[config.mk]
export PLATFORM = ihp-sg13g2
export DESIGN_NAME = wb_port_arbiter_flat
export DESIGN_NICKNAME = d
export VERILOG_FILES = /design/src/rtl/wb_port_arbiter_pkg.sv /design/src/rtl/wb_port_arbiter_if.sv /design/src/rtl/wb_decoder.sv /design/src/rtl/wb_port_arbiter.sv /design/src/flat_wrapper.sv
export SDC_FILE = /design/constraint.sdc
export NUM_CORES = 1
export LEC_CHECK = 0
export CORE_UTILIZATION = 32
export DETAILED_ROUTE_END_ITERATION = 16
export DONT_BUFFER_PORTS = 1
export SYNTH_ARGS = -nofsm -noshare
export SYNTH_HDL_FRONTEND = slang
export SYNTH_HIERARCHICAL = 1
export SYNTH_SLANG_ARGS = --single-unit
[constraint.sdc]
create_clock -name clk -period 1.3 [get_ports clk]
set_input_delay 0.13 -clock clk [delete_from_list [all_inputs] [get_ports clk]]
set_output_delay 0.13 -clock clk [all_outputs]
set_load 0.01 [all_outputs]
[src/rtl/wb_port_arbiter_pkg.sv]
// Shared types for the register-file write-back port arbiter.
// Widths, requester ids and the buffered write entry.
`timescale 1ns/1ps
package wb_pkg;

  localparam int NREG     = 32;
  localparam int DW       = 64;
  localparam int AW       = 5;
  localparam int XZR_ADDR = 31;

  typedef enum logic {
    REQ_EX  = 1'b0,
    REQ_MEM = 1'b1
  } wb_req_t;

  typedef struct packed {
    logic [AW-1:0] addr;
    logic [DW-1:0] data;
  } wb_entry_t;

endpackage

[src/rtl/wb_port_arbiter_if.sv]
// Write-back requester / register-file side bundle.
// Requester 0 is the ALU result, requester 1 the load result.
`timescale 1ns/1ps
interface wb_port_arbiter_if #(
  parameter int NREG = 32,
  parameter int DW   = 64,
  parameter int AW   = 5
);

  logic                   flush;
  logic [1:0]             req_valid;
  logic [1:0][AW-1:0]     req_addr;
  logic [1:0][DW-1:0]     req_data;
  logic [1:0]             req_ready;
  logic [NREG-1:0]        wr_en;
  logic [DW-1:0]          wr_data;
  logic                   busy;

  modport master (
    output flush,
    output req_valid,
    output req_addr,
    output req_data,
    input  req_ready,
    input  wr_en,
    input  wr_data,
    input  busy
  );

  modport slave (
    input  flush,
    input  req_valid,
    input  req_addr,
    input  req_data,
    output req_ready,
    output wr_en,
    output wr_data,
    output busy
  );

endinterface

[src/rtl/wb_decoder.sv]
// Register address to one-hot write-enable decoder.
// Output is all zero when en is low.
`timescale 1ns/1ps
module wb_decoder #(
  parameter int AW   = 5,
  parameter int NREG = 32
) (
  input  logic            en,
  input  logic [AW-1:0]   addr,
  output logic [NREG-1:0] onehot
);

  always_comb begin
    onehot = '0;
    for (int i = 0; i < NREG; i++) begin
      onehot[i] = en && (addr == AW'(i));
    end
  end

endmodule

[src/rtl/wb_port_arbiter.sv]
// Shares the single register-file write port between the ALU
// and load write-back paths, one holding buffer per requester.
`timescale 1ns/1ps
module wb_port_arbiter
  import wb_pkg::*;
(
  input  logic            clk,
  input  logic            reset_n,
  wb_port_arbiter_if.slave bus
);

  wb_entry_t       buf_q [2];
  logic [1:0]      full_q;
  wb_req_t         last_q;
  logic [NREG-1:0] wr_en_q;
  logic [DW-1:0]   wr_data_q;

  logic [1:0]      grant;
  logic [1:0]      accept;
  logic [1:0]      xzr;
  logic            both;
  logic            same;
  logic            issue;
  wb_entry_t       gsel;
  logic [NREG-1:0] dec;

  assign both = &full_q;
  assign same = both && (buf_q[0].addr == buf_q[1].addr);

  // Same destination: the load is the older instruction, so it goes first.
  always_comb begin
    grant = '0;
    unique case (1'b1)
      same:          grant = 2'b10;
      both && !same: grant = (last_q == REQ_MEM) ? 2'b01 : 2'b10;
      default:       grant = full_q;
    endcase
  end

  always_comb begin
    gsel = buf_q[0];
    if (grant[1]) gsel = buf_q[1];
  end

  assign issue = (|grant) && !bus.flush;

  always_comb begin
    xzr    = '0;
    accept = '0;
    for (int i = 0; i < 2; i++) begin
      xzr[i]    = bus.req_addr[i] == AW'(XZR_ADDR);
      accept[i] = bus.req_valid[i] && bus.req_ready[i]
                  && !xzr[i] && !bus.flush;
    end
  end

  wb_decoder #(
    .AW   (AW),
    .NREG (NREG)
  ) u_dec (
    .en     (issue),
    .addr   (gsel.addr),
    .onehot (dec)
  );

  always_ff @(posedge clk or negedge reset_n) begin
    if (!reset_n) begin
      wr_en_q   <= '0;
      wr_data_q <= '0;
      last_q    <= REQ_MEM;
    end else begin
      wr_en_q <= dec;
      if (issue) begin
        wr_data_q <= gsel.data;
        last_q    <= grant[1] ? REQ_MEM : REQ_EX;
      end
    end
  end

  // A refill at the draining edge keeps the buffer full.
  always_ff @(posedge clk or negedge reset_n) begin
    if (!reset_n) begin
      full_q <= '0;
      for (int i = 0; i < 2; i++) begin
        buf_q[i] <= '0;
      end
    end else begin
      for (int i = 0; i < 2; i++) begin
        if (bus.flush) begin
          full_q[i] <= 1'b0;
        end else if (accept[i]) begin
          full_q[i]     <= 1'b1;
          buf_q[i].addr <= bus.req_addr[i];
          buf_q[i].data <= bus.req_data[i];
        end else if (grant[i]) begin
          full_q[i] <= 1'b0;
        end
      end
    end
  end

  assign bus.req_ready = ~full_q | grant;
  assign bus.wr_en     = wr_en_q;
  assign bus.wr_data   = wr_data_q;
  assign bus.busy      = (|full_q) || (|wr_en_q);

endmodule

[src/flat_wrapper.sv]
// flat-port wrapper written by rule: the top's interface ports become plain ports
module wb_port_arbiter_flat import wb_pkg::*;
  (clk, reset_n, bus_flush, bus_req_valid, bus_req_addr, bus_req_data, bus_req_ready, bus_wr_en, bus_wr_data, bus_busy);
  wb_port_arbiter_if #(.NREG(NREG), .DW(DW), .AW(AW)) bus_i ();
  input  logic clk;
  input  logic reset_n;
  input wire logic [$bits(bus_i.flush)-1:0] bus_flush;
  input wire logic [$bits(bus_i.req_valid)-1:0] bus_req_valid;
  input wire logic [$bits(bus_i.req_addr)-1:0] bus_req_addr;
  input wire logic [$bits(bus_i.req_data)-1:0] bus_req_data;
  output wire logic [$bits(bus_i.req_ready)-1:0] bus_req_ready;
  output wire logic [$bits(bus_i.wr_en)-1:0] bus_wr_en;
  output wire logic [$bits(bus_i.wr_data)-1:0] bus_wr_data;
  output wire logic [$bits(bus_i.busy)-1:0] bus_busy;
  assign bus_i.flush = bus_flush;
  assign bus_i.req_valid = bus_req_valid;
  assign bus_i.req_addr = bus_req_addr;
  assign bus_i.req_data = bus_req_data;
  assign bus_req_ready = bus_i.req_ready;
  assign bus_wr_en = bus_i.wr_en;
  assign bus_wr_data = bus_i.wr_data;
  assign bus_busy = bus_i.busy;
  wb_port_arbiter u_core (.clk(clk), .reset_n(reset_n), .bus(bus_i));
endmodule
[ihp-sg13g2_excerpts/config.mk]
# Excerpt of ihp-sg13g2/config.mk
# A value set with ?= is a default, which the design's own settings replace.
export DONT_USE_CELLS += \
sg13g2_lgcp_1 \
sg13g2_sighold \
sg13g2_slgcp_1 \
sg13g2_dfrbp_2
export IO_PLACER_V ?= Metal2
export IO_PLACER_H ?= Metal3
export CORE_MARGIN ?= 17.5
export PLACE_DENSITY ?= 0.65
export MIN_ROUTING_LAYER    ?= Metal2
export MAX_ROUTING_LAYER    ?= Metal5
[ihp-sg13g2_excerpts/tech.lef]
# Excerpt of ihp-sg13g2/lef/sg13g2_tech.lef
LAYER Metal2
  TYPE ROUTING ;
  DIRECTION VERTICAL ;
  PITCH 0.48 ;
  WIDTH 0.20 ;
END Metal2
LAYER Metal3
  TYPE ROUTING ;
  DIRECTION HORIZONTAL ;
  PITCH 0.42 ;
  WIDTH 0.20 ;
END Metal3
LAYER Metal4
  TYPE ROUTING ;
  DIRECTION VERTICAL ;
  PITCH 0.48 ;
  WIDTH 0.20 ;
END Metal4
LAYER Metal5
  TYPE ROUTING ;
  DIRECTION HORIZONTAL ;
  PITCH 0.42 ;
  WIDTH 0.20 ;
END Metal5
# Excerpt of ihp-sg13g2/lef/sg13g2_stdcell.lef
SITE CoreSite
  CLASS CORE ;
  SIZE 0.48 BY 3.78 ;
END CoreSite
[ihp-sg13g2_excerpts/setRC.tcl]
# Excerpt of ihp-sg13g2/setRC.tcl
# kohm/um and pF/um, for estimates until the routed wires are extracted.
set_layer_rc -layer Metal2 -resistance 2.53519E-03 -capacitance 1.69121E-04
set_layer_rc -layer Metal3 -resistance 1.54329E-03 -capacitance 1.82832E-04
set_layer_rc -layer Metal4 -resistance 6.31424E-04 -capacitance 1.66454E-04
set_layer_rc -layer Metal5 -resistance 6.84051E-04 -capacitance 8.57431E-05
set_wire_rc -signal -resistance 2.07259E-03 -capacitance 1.73072E-04
set_wire_rc -clock -resistance 2.48603E-03 -capacitance 1.44812E-04
[ihp-sg13g2_excerpts/cells.lib]
/* Parts of the Liberty data used for synthesis and timing (excerpt, values as in the source). It
   holds, for a selection of cell families, the type with the most instances after synthesis of run
   1. It also covers part of the worst setup path after synthesis of run 1. Some of that path's arcs
   have their delay table, with only the index points near the path's slews and loads. The other
   tables are samples, cut to their first index points. Other cells, attributes and tables are
   omitted. */
/* ihp-sg13g2/lib/sg13g2_stdcell_typ_1p20V_25C.lib */
library (sg13g2_stdcell_typ_1p20V_25C) {
  delay_model : table_lookup;
  capacitive_load_unit (1,pf);
  leakage_power_unit : "1pW";
  time_unit : "1ns";
  voltage_unit : "1V";
  nom_temperature : 25;
  nom_voltage : 1.2;
  operating_conditions (sg13g2_stdcell_typ_1p20V_25C) {
    process : 1;
    temperature : 25;
    voltage : 1.2;
  }
  lu_table_template (TIMING_DELAY_7x7ds1) {
    variable_1 : input_net_transition;
    variable_2 : total_output_net_capacitance;
  }
  power_lut_template (passive_POWER_7x1ds1) {
    variable_1 : input_transition_time;
  }
  cell (sg13g2_a21oi_1) {
    area : 9.072;
    cell_leakage_power : 114.477;
    pin (Y) {
      direction : "output";
      function : "!((A1*A2)+B1)";
      max_capacitance : 0.3;
    }
    pin (A1) {
      direction : "input";
      capacitance : 0.00301392;
    }
    pin (A2) {
      direction : "input";
      capacitance : 0.00304949;
    }
    pin (B1) {
      direction : "input";
      capacitance : 0.00287829;
    }
  }
  cell (sg13g2_buf_2) {
    area : 9.072;
    pin (X) {
      direction : "output";
      function : "A";
      max_capacitance : 0.6;
      timing () {
        related_pin : "A";
        timing_sense : positive_unate;
        timing_type : combinational;
        cell_fall (TIMING_DELAY_7x7ds1) {
          index_1 ("0.0186, 0.0966");
          index_2 ("0.001, 0.0468, 0.078");
          values ( \
            "0.0610477, 0.122568, 0.157706", \
            "0.0973287, 0.160149, 0.195372" \
          );
        }
      }
    }
    pin (A) {
      direction : "input";
      capacitance : 0.00261926;
    }
  }
  cell (sg13g2_dfrbpq_1) {
    area : 48.9888;
    cell_leakage_power : 510.516;
    pin (Q) {
      direction : "output";
      function : "IQ";
      max_capacitance : 0.3;
      timing () {
        related_pin : "CLK";
        timing_sense : non_unate;
        timing_type : rising_edge;
        cell_fall (TIMING_DELAY_7x7ds1) {
          index_1 ("0.0186, 0.0966");
          index_2 ("0.001, 0.0234");
          values ( \
            "0.154285, 0.209118", \
            "0.191894, 0.246853" \
          );
        }
      }
    }
    pin (CLK) {
      direction : "input";
      capacitance : 0.00276968;
      internal_power () {
        rise_power (passive_POWER_7x1ds1) {
          index_1 ("0.0186, 0.0966, 0.174");
          values ( \
            "0.0110468, 0.0106605, 0.0106869" \
          );
        }
      }
    }
    pin (D) {
      direction : "input";
      capacitance : 0.00141962;
    }
    pin (RESET_B) {
      direction : "input";
      capacitance : 0.00508666;
    }
    ff (IQ,IQN) {
      clear : "RESET_B'";
      clocked_on : "CLK";
      next_state : "D";
    }
  }
  cell (sg13g2_inv_1) {
    area : 5.4432;
    cell_leakage_power : 63.0032;
    pin (Y) {
      direction : "output";
      function : "!(A)";
      max_capacitance : 0.3;
    }
    pin (A) {
      direction : "input";
      capacitance : 0.00286745;
    }
  }
  cell (sg13g2_mux2_1) {
    area : 18.144;
    cell_leakage_power : 246.339;
    pin (X) {
      direction : "output";
      function : "(!S*A0)+(S*A1)";
      max_capacitance : 0.3;
    }
    pin (A0) {
      direction : "input";
      capacitance : 0.00278055;
    }
    pin (A1) {
      direction : "input";
      capacitance : 0.00288461;
    }
    pin (S) {
      direction : "input";
      capacitance : 0.00505031;
    }
  }
  cell (sg13g2_nor3_2) {
    area : 16.3296;
    pin (Y) {
      direction : "output";
      function : "!(A+B+C)";
      max_capacitance : 0.6;
      timing () {
        related_pin : "A";
        timing_sense : negative_unate;
        timing_type : combinational;
        cell_rise (TIMING_DELAY_7x7ds1) {
          index_1 ("0.0186, 0.0966, 0.174");
          index_2 ("0.001, 0.0468");
          values ( \
            "0.0698204, 0.274513", \
            "0.0948904, 0.301871", \
            "0.109775, 0.323608" \
          );
        }
      }
    }
    pin (A) {
      direction : "input";
      capacitance : 0.00575969;
    }
    pin (B) {
      direction : "input";
      capacitance : 0.0057518;
    }
    pin (C) {
      direction : "input";
      capacitance : 0.00557185;
    }
  }
  cell (sg13g2_or2_1) {
    area : 9.072;
    pin (X) {
      direction : "output";
      function : "(A+B)";
      max_capacitance : 0.3;
      timing () {
        related_pin : "A";
        timing_sense : positive_unate;
        timing_type : combinational;
        cell_fall (TIMING_DELAY_7x7ds1) {
          index_1 ("0.0186, 0.0966");
          index_2 ("0.001, 0.0234");
          values ( \
            "0.0927283, 0.157376", \
            "0.122088, 0.187558" \
          );
        }
      }
    }
    pin (A) {
      direction : "input";
      capacitance : 0.00246875;
    }
    pin (B) {
      direction : "input";
      capacitance : 0.00229712;
    }
  }
}
# After elaboration in Yosys (flattened, before gate mapping)
# Index checks and enable logic that the tools add are counted.
# word_totals
register_bits	237
inputBits	143
# op_classes
n_bitwise	3
n_mux	10
reduce_logical	55
n_eq_ne	34
# op_table
op	count
equality test 5 bit, second input constant	18
2-to-1 mux 69 bit	1
logical AND 1 bit	41
equality test 5 x 4 -> 1 bit, second input constant	8
OR reduction 32 bit	1
equality test 5 x 3 -> 1 bit, second input constant	4
equality test 5 x 2 -> 1 bit, second input constant	2
2-to-1 mux 1 bit	7
AND reduction 2 bit	3
nonzero test 3 bit	2
equality test 5 x 1 -> 1 bit, second input constant	1
equality test 5 bit	1
zero test 5 bit	1
zero test 1 bit	4
one-hot mux 2 bit (2 select lines)	1
OR reduction 2 bit	2
2-to-1 mux 2 bit	1
inverter 2 bit	1
bitwise OR 2 bit	1
logical OR 1 bit	1
inverter 1 bit	1

# Logic depth before layout (Yosys ltp)
# Gate-level depths: netlist of run 1.
# logic_depth
word_depth	11
mapped_depth	9
depth_no_buf	6

# Modules after synthesis
# The synthesis of run 1 kept the hierarchy.
# modules_own_cells
module	instances	area_per_inst_um2	cells_each
wb_port_arbiter	1	17374.1	729
wb_decoder	1	538.9	47

# Least setup slack after synthesis of run 1
# OpenSTA, ideal clock, no wires.
# synth_path
path_type	flip-flop to flip-flop
startpoint	register u_core/buf_q[133] (netlist name)
endpoint	register u_core.wr_en_q[16] (netlist: u_core/bus.wr_en[16])
arrival_ns	1.267
path_slack_ns	-0.097
period_less_slack_ns	1.397
stages_incl_launch_ff	10
n_path_buf	3
setup_time_ns	0.130
cell_sequence	dfrbpq_1 -> xor2_1 -> nor3_2 -> a21o_1 -> buf_2 -> buf_2 -> mux2_1 -> or2_1 -> buf_2 -> nor3_1
# synth_lines
item	line	text
start, declared	wb_port_arbiter.sv:12	wb_entry_t buf_q [2];
end signal, assigned	wb_port_arbiter.sv:68	wr_en_q <= '0;
end signal, assigned	wb_port_arbiter.sv:72	wr_en_q <= dec;
end, declared	wb_port_arbiter.sv:15	logic [NREG-1:0] wr_en_q;

# Cells and area after synthesis of run 1, for the excerpt's cell types
# synth_cells_by_type
cell_type	count	area_um2
dfrbpq_1	237	11610.3
mux2_1	143	2594.6
inv_1	70	381.0
a21oi_1	69	626.0
buf_2	15	136.1
nor3_2	11	179.6
or2_1	2	18.1
types not in the excerpt (20)	229	2367.1
total	776	17912.9

# Worst setup path after synthesis of run 1, arc by arc
# OpenSTA, ideal clock, no wires.
# synth_launch
path_type	flip-flop to flip-flop
launch_clock_arrival_ns	0.0000
# synth_path_arcs
cell_type	arc	edges	in_slew_ns	load_cap_pF	cell_delay_ns	out_arrival_ns
dfrbpq_1	CLK -> Q	rise -> fall	0.0000	0.0113	0.1704	0.1704
xor2_1	A -> X	fall -> fall	0.0439	0.0058	0.1104	0.2808
nor3_2	A -> Y	fall -> rise	0.0602	0.0119	0.1320	0.4128
a21o_1	A1 -> X	rise -> rise	0.1144	0.0027	0.1278	0.5406
buf_2	A -> X	rise -> rise	0.0293	0.0160	0.0842	0.6248
buf_2	A -> X	rise -> rise	0.0444	0.0390	0.1270	0.7518
mux2_1	S -> X	rise -> fall	0.0893	0.0159	0.2128	0.9646
or2_1	A -> X	fall -> fall	0.0718	0.0026	0.1174	1.0820
buf_2	A -> X	fall -> fall	0.0277	0.0260	0.0990	1.1809
nor3_1	B -> Y	fall -> rise	0.0521	0.0014	0.0858	1.2667
# synth_capture
arrival_ns	1.2667
required_time_ns	1.1700
path_slack_ns	-0.0967

==> flow_results.org, run 1 <==
** Logic synthesis
- The number of different library cells used by synthesis comes to 27.
- Fraction of synthesized cell area in xor and xnor cells :: 0.405%
- Number of synthesized register bits :: 237
- Among all flip-flop cells after synthesis, the most frequent one is dfrbpq_1.
- YS warnings :: 5
- Compound-Gate Fraction of Synth Area :: 7.79%
- The cell count after synthesis came out at 776.
- Top cells by area in the synthesized netlist :: dfrbpq_1, mux2_1, a22oi_1
- Each instance of the synthesized netlist takes up on average 23.1 um2.
- After synthesis, the largest family of logic cells by area is multiplexers.
- Counting every net in the synthesized netlist gives 919.
- Summing every instance area after synthesis gives 0.0179 mm2.
- Multiplexer share of the synthesized area :: 14.5%
- The most common cell in the synthesized netlist is dfrbpq_1.
- The synthesized netlist devotes 6.62% of its cell area to simple gates.
- Of the synthesized area, sequential elements account for 64.8%.
- Most frequent cells after synthesis :: dfrbpq_1, mux2_1, inv_1, a21oi_1, nand2_1
- Most area-hungry cell type in the Yosys netlist :: dfrbpq_1
- Share of the synthesized area in the top cell type :: 64.8%

** Routing
- Number of design rule violations left after detail routing :: 0
- Number of antenna-violating nets in the routed design :: 0
- Dividing the detail-routed via count by the number of cells gives roughly 6.5.
- Detail-routed net length per standard cell :: 37.8 um
- DRC violation total after the first TritonRoute iteration :: 441
- After detailed routing, the Metal3 layer carries 17,000 um of wire.
- The routed design has 40,400 um of wire.
- Pre-Repair DR Iteration Count :: 4
- Across all layers, the routed design uses 6,907 vias.
- Metal2 Wirelength :: around 22,000 um
- Summed over all nets, wire length on Metal4 after detailed routing comes to 1170 um.

** Global routing
- The first global-routing pass estimated 57,500 um of wire.
- Via count of the first global-routing pass :: around 7,200
- Gr usage total :: under 10%
- Entering global routing, the biggest net connects 237 pins.
- Initial antenna violation count :: 0
- Global routing finished with a remaining overflow of 0.

** STA
- Number of max-fanout violations in the final report :: 0
- Number of endpoints failing setup at the final stage :: 122
- For the finished layout, the period the worst path requires is 1350 ps.
- The total count of hold-check failures in the final report came to 51.
- After layout, the worst path uses 104% of the clock period.
- Worst-case clock skew :: 14.4 ps
- Static timing analysis puts the maximum clock frequency at 739 MHz.
- Slew at the pin with the worst max-slew slack :: ~280 ps
- Measured against its own limit, the worst slew margin works out to 88.7%.
- Setup repair after global routing missed its margin :: yes
- Final setup margin :: -53.1 ps
- The count of final max-slew check failures was 0.
- Hold Worst Slack :: -46.2 ps

** Finish
- Summed area of non-filler cells in the final layout :: between 0.02 and 0.025 mm2
- Compared with the post-synthesis result, the final layout area differs by 35.7%.
- Layout cell share with drive strength beyond 1 :: 20.4%
- For this run, the number of standard cells in the final layout without fillers is 1,070.
- Nets :: about 1,200
- Filler Cell Count :: 3,017
- Inserted Diodes :: 0

** Clocking
- After clock tree synthesis, the clock-pin slew on the worst setup and hold paths is 30 ps.
- Clock sink count :: 237
- Insertion delay of the later-clocked pin in the worst-skew pair :: 300 ps
- Number of buffers inserted during clock tree synthesis :: 39
- Clk Tree Root Cell :: buf_8
- Clock H-tree levels :: 3
- CTS tree :: done
- Deepest clock path buffer count :: 3

** Setup path
- Arrival time of data at the critical path endpoint :: 1520 ps
- Among all stages on the critical path, the largest delay is contributed by mux2_2.
- STA classifies the critical path endpoint as a flop.
- The setup path with the least slack is of type flop to flop.
- Critical Path RT :: 1460 ps
- STA classifies the critical path startpoint as a flop.
- On the worst path, the slowest cell contributes a delay of between 200 and 250 ps.
- Worst-path cell chain :: xnor2_1 > and3_1 > a21o_2 > mux2_2 > or2_2 > buf_2 > nor3_2
- Of all nets on the critical path, the largest fanout is 6.

** Power
- Power spread over the standard cell area amounts to 846 mW/mm2.
- Pwr Total :: 20.6 mW
- Across the VDD grid, the largest voltage drop is 8.19 mV.
- For this design the static power due to leakage is ~2200 nW.

** Floorplan
- Core Rows :: 62
- After floorplanning, the core was sized to cover 0.0553 mm2.
- Once the floorplan was initialized, standard cells occupied 32.4% of the core.
- Pin placement for this block handled 242 I/O pins.
- Die Outline Area :: about 0.074 mm2
- In this run the horizontal extent of the chip is ~270 um.
- Tap cells :: 0
- The die is 272 um tall.

** Place
- Count of placed standard cells including taps :: 847
- In this run the cell area measured after placement is about 0.019 mm2.
- In this run the tool buffered the top-level ports with 0 buffer cells.
- HPWL after DPL :: 27,800 um
- Final weighted congestion in routability-driven placement :: a little over 0.5

** Outcome
- Status :: complete, but fails checks
- The final reports fail on hold timing, setup timing.

** Worst hold path
- In this run the worst hold path is classified as input pin to asynchronous set/reset pin.

** Run
- Number of maximum-capacitance constraint violations :: 0
-- area by class of cell --
type | count | area, um2 | share of cell area, %
Timing Repair Buffer | 302 | 5120 | 21.1
Clock buffer | 42 | 1690 | 6.94
Inverter | 70 | 381 | 1.57
Multi-Input combinational cell | 419 | 5490 | 22.6
Sequential cell | 237 | 11600 | 47.8
-- registers in the layout, indices dropped and copies added (netlist names) --
| signal | count |
|---|---|
| u_core/bus.wr_data | 64 |
| u_core/last_q | 1 |
| u_core/bus.wr_en | 32 |
| u_core/full_q | 2 |
| u_core/buf_q | 138 |
-- metrics by stage --
step                utilization (%)  TNS, ps  setup slack, ps
floorplan                         -     -723            -41.8
global placement               33.5   -10590             -110
detailed placement             33.5   -13360             -124
CTS                            41.9    -1100            -41.2
global route                   43.9   -12380             -135
finish                         43.9    -2350            -53.1
-- report_power, final --
part,internal (mW),switching [mW]
sequential,11.3,0.654
combinational,1.45,0.913
clock,4.13,2.17
-- logic make-up (layout without fill, tap and decap cells) --
kind of cell,after synthesis,after routing
multiplexers,143,143
flip-flops,237,237
AND/OR/NAND/NOR,131,131
buffers and inverters,120,414
AO/OA/AOI/OAI,140,140
XOR/XNOR,5,5
-- per-layer routing --
layer	track usage [%]	share of wire, %	up-vias
Metal1	-	-	3481
Metal2	17.6	55	3288
Metal3	10.6	42	138
Metal4	0.0466	2.9	0
Metal5	0	0	-
-- what timing repair did --
item | CTS | global route
setup endpoints to repair | 225 | 222
hold endpoints to repair | 143 | 2
setup buffers | 17 | 22
pin swaps | 13 | 29
gates resized for setup | 64 | 107
hold buffers | 140 | 2
-- worst max-delay path: cells and delay by family, from the launching register on --
family          cells  cell delay [ps]
simple gates        3              450
flops               1              190
mux                 1              230
xor+xnor            1              110
compound gates      1              160
buf+inv             1              100
-- cell usage in the layout (no fill, tap or decap), types with 6 or more instances in the layout --
| cell | n |
|---|---|
| dfrbpq_2 | 12 |
| buf_4 | 7 |
| dlygate4sd3_1 | 142 |
| buf_8 | 55 |
| a21oi_1 | 66 |
| mux2_1 | 138 |
| a22oi_1 | 65 |
| nor3_2 | 29 |
| buf_16 | 53 |
| dfrbpq_1 | 225 |
| inv_1 | 70 |
| nand2b_2 | 6 |
| buf_1 | 56 |
| buf_2 | 31 |
| nand2_1 | 65 |
-- final timing paths --
path	cells past startpoint	endpoint	slack, ps	from
worst max-delay path	7	u_core/bus.wr_en[18]	-50	u_core/buf_q[66]
worst min-delay path	0	u_core/bus.wr_en[25]	-50	reset_n
worst max register to register	7	u_core/bus.wr_en[18]	-50	u_core/buf_q[66]
worst min register to register	2	u_core/bus.wr_data[25]	290	u_core/buf_q[94]
max in group asynchronous	1	u_core/bus.wr_en[27]	910	reset_n
min in group clk	2	u_core/full_q[0]	20	bus_req_valid[0]
(Power assumes the default switching activity.)
==> run 2: changes to the inputs <==
Settings changed: ABC_AREA from default to 1.
==> run 2 against run 1 <==
  * Critical path type unchanged
  * Global-route usage grew 0.72 points
  * Largest power group unchanged
  * First-iteration DRC count grew 24%
  * Setup slack lost 40 ps
  * The run still ends with hold timing, setup timing unresolved
  * Worst hold slack gained 20 ps
  * Total power grew 1.3%
==> flow_results.org, run 2 <==
** STA
- Final worst-path cycle share :: 107%
- Number of endpoints failing setup at the final stage :: 132
- Hold Worst Slack :: -26.0 ps
- The number of max-fanout violations in the final report was 0.
- Across all setup checks in the final design, the least slack found is -93.6 ps.
- The total count of hold-check failures in the final report is 3.
- Summed over all failing endpoints, the final setup total negative slack is -5420 ps.
- Setup repair after global routing missed its margin :: yes
- Clock skew on the completed layout was measured at between 5 and 6 ps.
- Max-slew headroom at the worst pin :: 85.5%
- The count of final max-slew check failures is 0.
- Highest clock rate :: a little over 700 MHz
- For the pin with the worst max-slew slack, the measured transition is 365 ps.
- The smallest clock period supported by the final layout is computed as 1390 ps.

** Finish
- Once layout is done, the placed cells without fillers occupy 0.0278 mm2.
- The register with the most flip-flops in the layout has 138 of them.
- Compared with the post-synthesis result, the final layout area differs by 42.7%.
- Layout cell share with drive strength beyond 1 :: 31.2%
- Filler Cell Count :: 3,293
- Nets :: 1,656
- Most common cell after layout, fill and taps aside :: dfrbpq_1
- In the final layout, flip-flops and latches occupy 0.0116 mm2.
- Inserted Diodes :: 0
- Highest-count cells in the layout ignoring fill and taps :: dfrbpq_1, nand2_1, nand3_1
- The register with the most flip-flops in the final layout is u_core/buf_q.
- Area taken by multi-input logic gates :: 0.00740 mm2

** Logic synthesis
- Share of the synthesized area in the top cell type :: about three fifths
- Top cells by area in the synthesized netlist :: dfrbpq_1, nand2_1, nand3_1
- Post-Syn Area :: around 0.020 mm2
- Main flop type after synthesis :: dfrbpq_1
- Most numerous cell in the Yosys netlist :: nand2_1
- Synthesis inferred 237 register bits.
- Number of different library cells in the post-synthesis netlist :: 23
- The number of nets handed over by synthesis was 1,361.
- The average instance in the mapped netlist occupies roughly 16 um2.
- YS warnings :: 5
- Synth Instances :: 1,218
- The share of the Yosys chip area taken by registers is between 50% and 60%.
- Most frequent cells after synthesis :: nand2_1, dfrbpq_1, nand3_1, inv_1, nor2_1
- Most area-hungry cell type in the Yosys netlist :: dfrbpq_1

** Floorplan
- The floorplan step defined a die boundary enclosing 0.0795 mm2.
- Measured along the y axis, the die boundary spans 282 um.
- The flow inserted 0 tap cells.
- In this run the horizontal extent of the chip is 282 um.
- CORE AREA :: 0.0596 mm2
- The initial utilization of the core area, before any placement, comes to about a third.
- Row generation in the floorplan step produced 64 rows.
- Ports :: 242

** Clocking
- Clock sink count :: approximately 240
- Clk Tree Root Cell :: buf_8
- Deepest clock path buffer count :: 3
- TritonCTS built the clock tree.
- After clock tree synthesis, the clock-pin slew on the worst setup and hold paths is 30 ps.
- Counting the buffers created by CTS gives 39.
- Clock latency on the worst-skew pair, taken at its later pin, is about 290 ps.
- Clock H-tree levels :: 3

** Setup path
- In this run the worst path has a maximum fanout of 5.
- Critical Path RT :: around 1500 ps
- The worst register-to-register path begins at u_core/buf_q[65].
- The worst register-to-register path has a setup slack of -90 ps.
- The worst register-to-register path ends at u_core/bus.wr_en[16].
- Critical Path Source Type :: flop
- The worst setup path is captured at a flop.
- For the worst setup path, the data arrival time is 1560 ps.
- Counting cells, the worst reg-to-reg path comes to 12.
- The setup path with the least slack is of type flop to flop.
- Start point of the critical path :: u_core/buf_q[65]
- In this run the worst setup path terminates at u_core/bus.wr_en[16].

** Routing
- The first TritonRoute pass finished after 4 iterations.
- Final WL :: 49,200 um
- Number of design rule violations left after detail routing :: 0
- After detailed routing, the Metal4 layer carries 1600 um of wire.
- Once detail routing completed, the nets flagged for antenna violations numbered 0.
- Detail-routed net length per standard cell :: 32.5 um
- The detailed router put a total of 26,800 um of wire on Metal2.
- The routed layout has between 9,000 and 10,000 vias.
- After the first detailed-routing iteration, the DRC count stood at between 500 and 600.
- The routed design uses 20,900 um of Metal3 wire.
- Per-cell via count in the routed design :: 6.05

** Power
- Pint :: between 15 and 20 mW
- Per report_power, the sequential group accounts for 56.7% of the total.
- For this design the static power due to leakage is roughly 2300 nW.
- Combinational share of power :: between 10% and 20%
- Switching component of the power :: 4.07 mW
- Of the total power, the clock network draws 30.3%.
- Worst vdd rail ir drop :: 21.2 mV
- Power spread over the standard cell area amounts to 748 mW/mm2.
- Net switching is 19.5% of the power.

** Global routing
- After global routing the overflow that remains totals 0.
- Largest net degree at the start of global routing :: approximately 240
- Gr usage total :: 7.62%
- The first global-routing pass estimated 69,600 um of wire.
- Via count of the first global-routing pass :: 9,136
- Initial antenna violation count :: 0

** Place
- HPWL after DPL :: 34,000 um
- Once placement finished, the instance area stood at 0.0206 mm2.
- Final weighted congestion in routability-driven placement :: 0.547
- Buffers placed on the I/O ports in this run total 0.

** Run
- Max-cap violations in this run came to 0.

** Outcome
- Status :: complete, but fails checks
- Violations in the final reports :: hold timing, setup timing

** Worst hold path
- In this run the worst hold path is classified as input pin to asynchronous set/reset pin.
==> run 2: changes by cell type in the layout (fill, tap and decap cells not counted), sizes merged, moves of 65 or more <==
cell | before | now
nor2 | 7 | 83
nand2 | 70 | 359
inv | 70 | 142
a22oi | 65 | 0
mux2 | 143 | 8
nand3 | 0 | 199
==> run 2: repair_timing <==
item	CTS	global route
gates resized for setup	98	363
endpoints found under the hold margin	139	0
hold buffers	138	0
setup buffers	11	19
pin swaps	13	53
setup endpoints to repair	217	230
==> run 2: critical path: stages, from the launching register on <==
cell	delay, ps
dfrbpq_1	180
xnor2_1	110
nand2_2	70
nor2_2	70
nand2_2	50
nand2_2	50
nand2_2	70
buf_8	100
mux2_2	190
buf_2	100
nor2_2	120
nand2_2	100
nor2_2	60
==> run 2: power by group through the flow <==
stage          Clock (mW)  Sequential (mW)  Combinational, mW
2_1_floorplan           0             11.6               1.15
3_3_place_gp            0             11.9               1.62
3_5_place_dp            0             11.9               1.67
4_1_cts              6.40             11.8               2.07
5_1_grt              6.66             11.9               2.94
6_report             6.32             11.8               2.70
==> run 2: area by class of cell <==
cell class,instances,share of cell area (%)
clock buffers,42,6.06
repair buffers,332,22.8
flip-flops and latches,237,41.7
multi-input cells,761,26.6
inverters,142,2.84
==> run 2: worst min path at each step <==
| stage | start | end | slack (ps) | cells after the start |
|---|---|---|---|---|
| finish | reset_n | u_core/buf_q[5] | -30 | 0 |
| global route | bus_req_addr[7] | u_core/buf_q[66] | 10 | 2 |
| CTS | bus_req_addr[7] | u_core/buf_q[66] | 0.5 | 2 |
| detailed placement | bus_flush | u_core/full_q[1] | 230 | 1 |
| global placement | bus_flush | u_core/full_q[0] | 220 | 1 |
| floorplan | bus_flush | u_core/full_q[0] | 210 | 1 |
==> run 2: logic make-up (layout without fill, tap and decap cells) <==
kind of cell / after synthesis / after routing / share of synthesized area, %
AND/OR/NAND/NOR: 677 / 677 / 27.9
multiplexers: 8 / 8 / 0.744
buffers and inverters: 220 / 516 / 8.25
XOR/XNOR: 5 / 5 / 0.372
AO/OA/AOI/OAI: 71 / 71 / 3.30
flip-flops: 237 / 237 / 59.5
==> run 2: stage by stage <==
stage / util [%] / cells / hold slack, ps / power [mW] / setup slack (ps)
2_1_floorplan: - / 1218 / 212 / 12.8 / -9.48
3_3_place_gp: 34.5 / 1306 / 225 / 13.5 / -126
5_1_grt: 46.7 / 1514 / 10.1 / 21.6 / -182
6_report: 46.7 / 1514 / -26.0 / 20.8 / -93.6
3_5_place_dp: 34.5 / 1306 / 227 / 13.5 / -152
4_1_cts: 42.2 / 1497 / 0.508 / 20.3 / -35.3
==> run 2: metal layers <==
layer   vias up  track usage, %  part of all wire (%)
Metal5        -               0                 0.051
Metal4        6          0.0323                   3.2
Metal3      236            11.9                    42
Metal2     4257            19.3                    54
Metal1     4656               -                     -
==> run 3: changes to the inputs <==
Settings changed: CTS_BUF_LIST from default to sg13g2_buf_8, SLEW_MARGIN from default to 5.
==> run 3 against run 2 <==
  * Sequential power barely moved
  * First-iteration DRC count shrank 4.0%
  * Combinational power decreased by 6%
  * Die area stayed put
  * Cell count down 0.33%
  * Clock power down 32%
  * Count of clock-buffer cells in the layout did not move
  * Wire length down 1.2%
  * Clock skew rose by 6.6 ps
  * The run still ends with hold timing, setup timing unresolved
  * Critical path depth unchanged
==> flow_results.org, run 3 (synthesized netlist as in run 2, its figures left out) <==
** Setup path
- Data on the critical path is required at its endpoint by 1440 ps.
- Arrival time of data at the critical path endpoint :: 1530 ps
- Most prevalent standard cell on the critical path :: nand2_2
- The largest individual stage delay along the critical path comes from the cell mux2_2.
- The endpoint identified for the worst register-to-register timing path is u_core/bus.wr_en[21].
- Class of the most critical setup path :: flop to flop
- Capturing element type of the critical path :: flop
- Capture point of the worst path :: u_core/bus.wr_en[21]
- The worst register-to-register path begins at u_core/buf_q[65].
- The worst setup path is launched from a flop.
- Internal reg-to-reg setup slack :: -90 ps
- In this run the number of cells on the critical path is 12.
- Buf/Inv on CP :: 3
- CP top delay family :: simple AND/OR/NAND/NOR gates
- Along the worst path, the maximum fanout reaches 4.
- Worst Reg-to-Reg Cells :: 12
- Tracing the worst setup path back leads to its startpoint at u_core/buf_q[65].
- Worst-path cell chain :: xnor2_1 > nand2_2 > nor2_2 > nand2_2 > nand2_2 > nand2_2 > buf_2 > mux2_2 > buf_8 > nand2_2 > buf_8 > nor3_2
- Delay contributed by the slowest stage of the critical path :: 200 ps

** Routing
- Summing over every cut layer, the via total after detailed routing is between 9,000 and 10,000.
- Metal3 wire length :: 20,800 um
- The routed design uses 1720 um of Metal4 wire.
- Pre-Repair DR Iteration Count :: 4
- Number of antenna-violating nets in the routed design :: 0
- Metal2 Wirelength :: 26,200 um
- DRC violation total after the first TritonRoute iteration :: 525
- Per-cell via count in the routed design :: between 6 and 7
- For this block, the routed nets add up to 48,700 um of wire.
- Number of design rule violations left after detail routing :: 0
- Detail-routed net length per standard cell :: 32.3 um

** Finish
- Share of the core filled with cells :: 44.7%
- After the last flow step, the layout net total stands at approximately 1,700.
- Top register by number of flip-flops :: u_core/buf_q
- In the layout the commonest cells are nand2_1, dfrbpq_1, nand3_1.
- Of the cells placed in the final design, the portion with a size suffix greater than 1 is 27.0%.
- The library cell used most frequently in the layout, excluding fill and tap cells, is nand2_1.
- The register with the most flip-flops in the layout has 138 of them.
- Finished Layout Cells :: 1,509
- Area growth from synthesis to layout :: 36.4%
- After routing the design area is ~0.027 mm2.
- The repair_antennas step left the layout with diodes totalling 0.

** Place
- Summed over all nets, the half-perimeter wirelength after detailed placement is 34,000 um.
- Summing all placed instances gives a cell area of roughly 0.021 mm2.
- Routability-driven placement finished with a final weighted congestion of ~0.55.
- Port buffer count :: 0
- OpenSTA, run right after detailed placement, puts the worst setup slack at -152 ps.
- Count of placed standard cells including taps :: 1,306

** STA
- Final-layout setup total negative slack :: -5030 ps
- The worst path uses 107% of the clock period.
- Setup violations remaining at the end of the flow were counted as 107.
- Worst-case clock skew :: 11.7 ps
- Setup repair after global routing could not meet its margin everywhere.
- Hold Worst Slack :: -7.62 ps
- In this run the tightest slew margin relative to its limit is between 80 and 90%.
- The total count of hold-check failures in the final report was 4.
- Highest clock rate :: 721 MHz
- Number of max-fanout violations in the final report :: 0
- Final setup margin :: -86.5 ps
- Minimum clock period :: around 1400 ps
- The count of final max-slew check failures is 0.
- Slew at the pin with the worst max-slew slack :: 324 ps

** Outcome
- The final reports fail on hold timing, setup timing.
- Status :: complete, but fails checks

** Clocking
- Deepest clock path buffer count :: 3
- CTS tree :: done
- Insertion delay of the later-clocked pin in the worst-skew pair :: 280 ps
- Clk pin slew, worst setup/hold paths :: 30 ps
- Clock sink count :: 237
- The root buffer cell chosen for the clock tree is buf_8.
- The H-tree was split into 3 levels.
- TritonCTS created 39 clock buffers.

** Floorplan
- Tap cells :: 0
- The initial utilization of the core area, before any placement, comes to ~33%.
- From bottom edge to top edge, the die measures 282 um.
- The die covers 0.0795 mm2.
- The core region is between 0.05 and 0.06 mm2.
- The floorplan step set the die width to 282 um.
- Ports :: 242
- Core Rows :: 64

** Global routing
- Wire length of the first global-routing pass :: 69,100 um
- Entering global routing, the biggest net connects 238 pins.
- Leftover overflow at the end of global routing :: 0
- The number of global-route vias before repair is 9,115.
- Global routing used under 10% of the available tracks.
- The initial antenna violation count was 0.

** Run
- Number of maximum-capacitance constraint violations :: 0

** Power
- Total power for the finished layout comes to 18.6 mW.
- For this design the static power due to leakage is 2290 nW.
- Worst vdd rail ir drop :: 46.7 mV
- In this run the power density over the cells is 698 mW/mm2.

** Worst hold path
- The tightest min-delay check is of the input pin to asynchronous set/reset pin type.
-- run 3: cell count changes in the layout (fill, tap and decap cells not counted), sizes merged --
cell / change
buf: -4
dlygate4sd3: -1
-- run 3: layout make-up --
cell class	count	area (um2)
Fill cell	3395	32900
Sequential cell	237	11600
Multi-Input combinational cell	761	7180
Timing Repair Buffer	327	6050
Clock buffer	42	991
Inverter	142	786
-- run 3: report_power, final --
group	total, mW	internal [mW]	switching [mW]
clock	4.27	2.38	1.88
sequential	11.8	11.2	0.598
combinational	2.54	1.32	1.21
total	18.6	14.9	3.69
-- run 3: per-layer routing --
metal   GRT usage [%]  share of wire, %  up-vias
Metal5              0                 0        -
Metal4          0.113               3.5        0
Metal3           11.9                43      224
Metal2           19.0                54     4205
Metal1              -                 -     4636
-- run 3: worst register-to-register path: cells and delay by family (launching register included) --
family,cells,stage delay (ps)
xor+xnor,1,110
mux,1,200
flops,1,190
simple gates,7,480
buf+inv,3,290
-- run 3: how the worst min path moves through the flow --
stage / slack, ps / to / startpoint / cells after the start
CTS: 10 / u_core/buf_q[66] / bus_req_addr[7] / 2
detailed placement: 230 / u_core/full_q[1] / bus_flush / 1
finish: -8 / u_core/buf_q[5] / reset_n / 0
global placement: 220 / u_core/full_q[0] / bus_flush / 1
global route: 5 / u_core/buf_q[67] / bus_req_addr[8] / 2
floorplan: 210 / u_core/full_q[0] / bus_flush / 1
-- run 3: what timing repair did --
action / CTS / global route
endpoints found under the setup margin: 216 / 229
hold buffers: 137 / 0
pin swaps: 15 / 50
setup buffers: 8 / 18
resized for setup: 89 / 299
hold endpoints to repair: 138 / 0
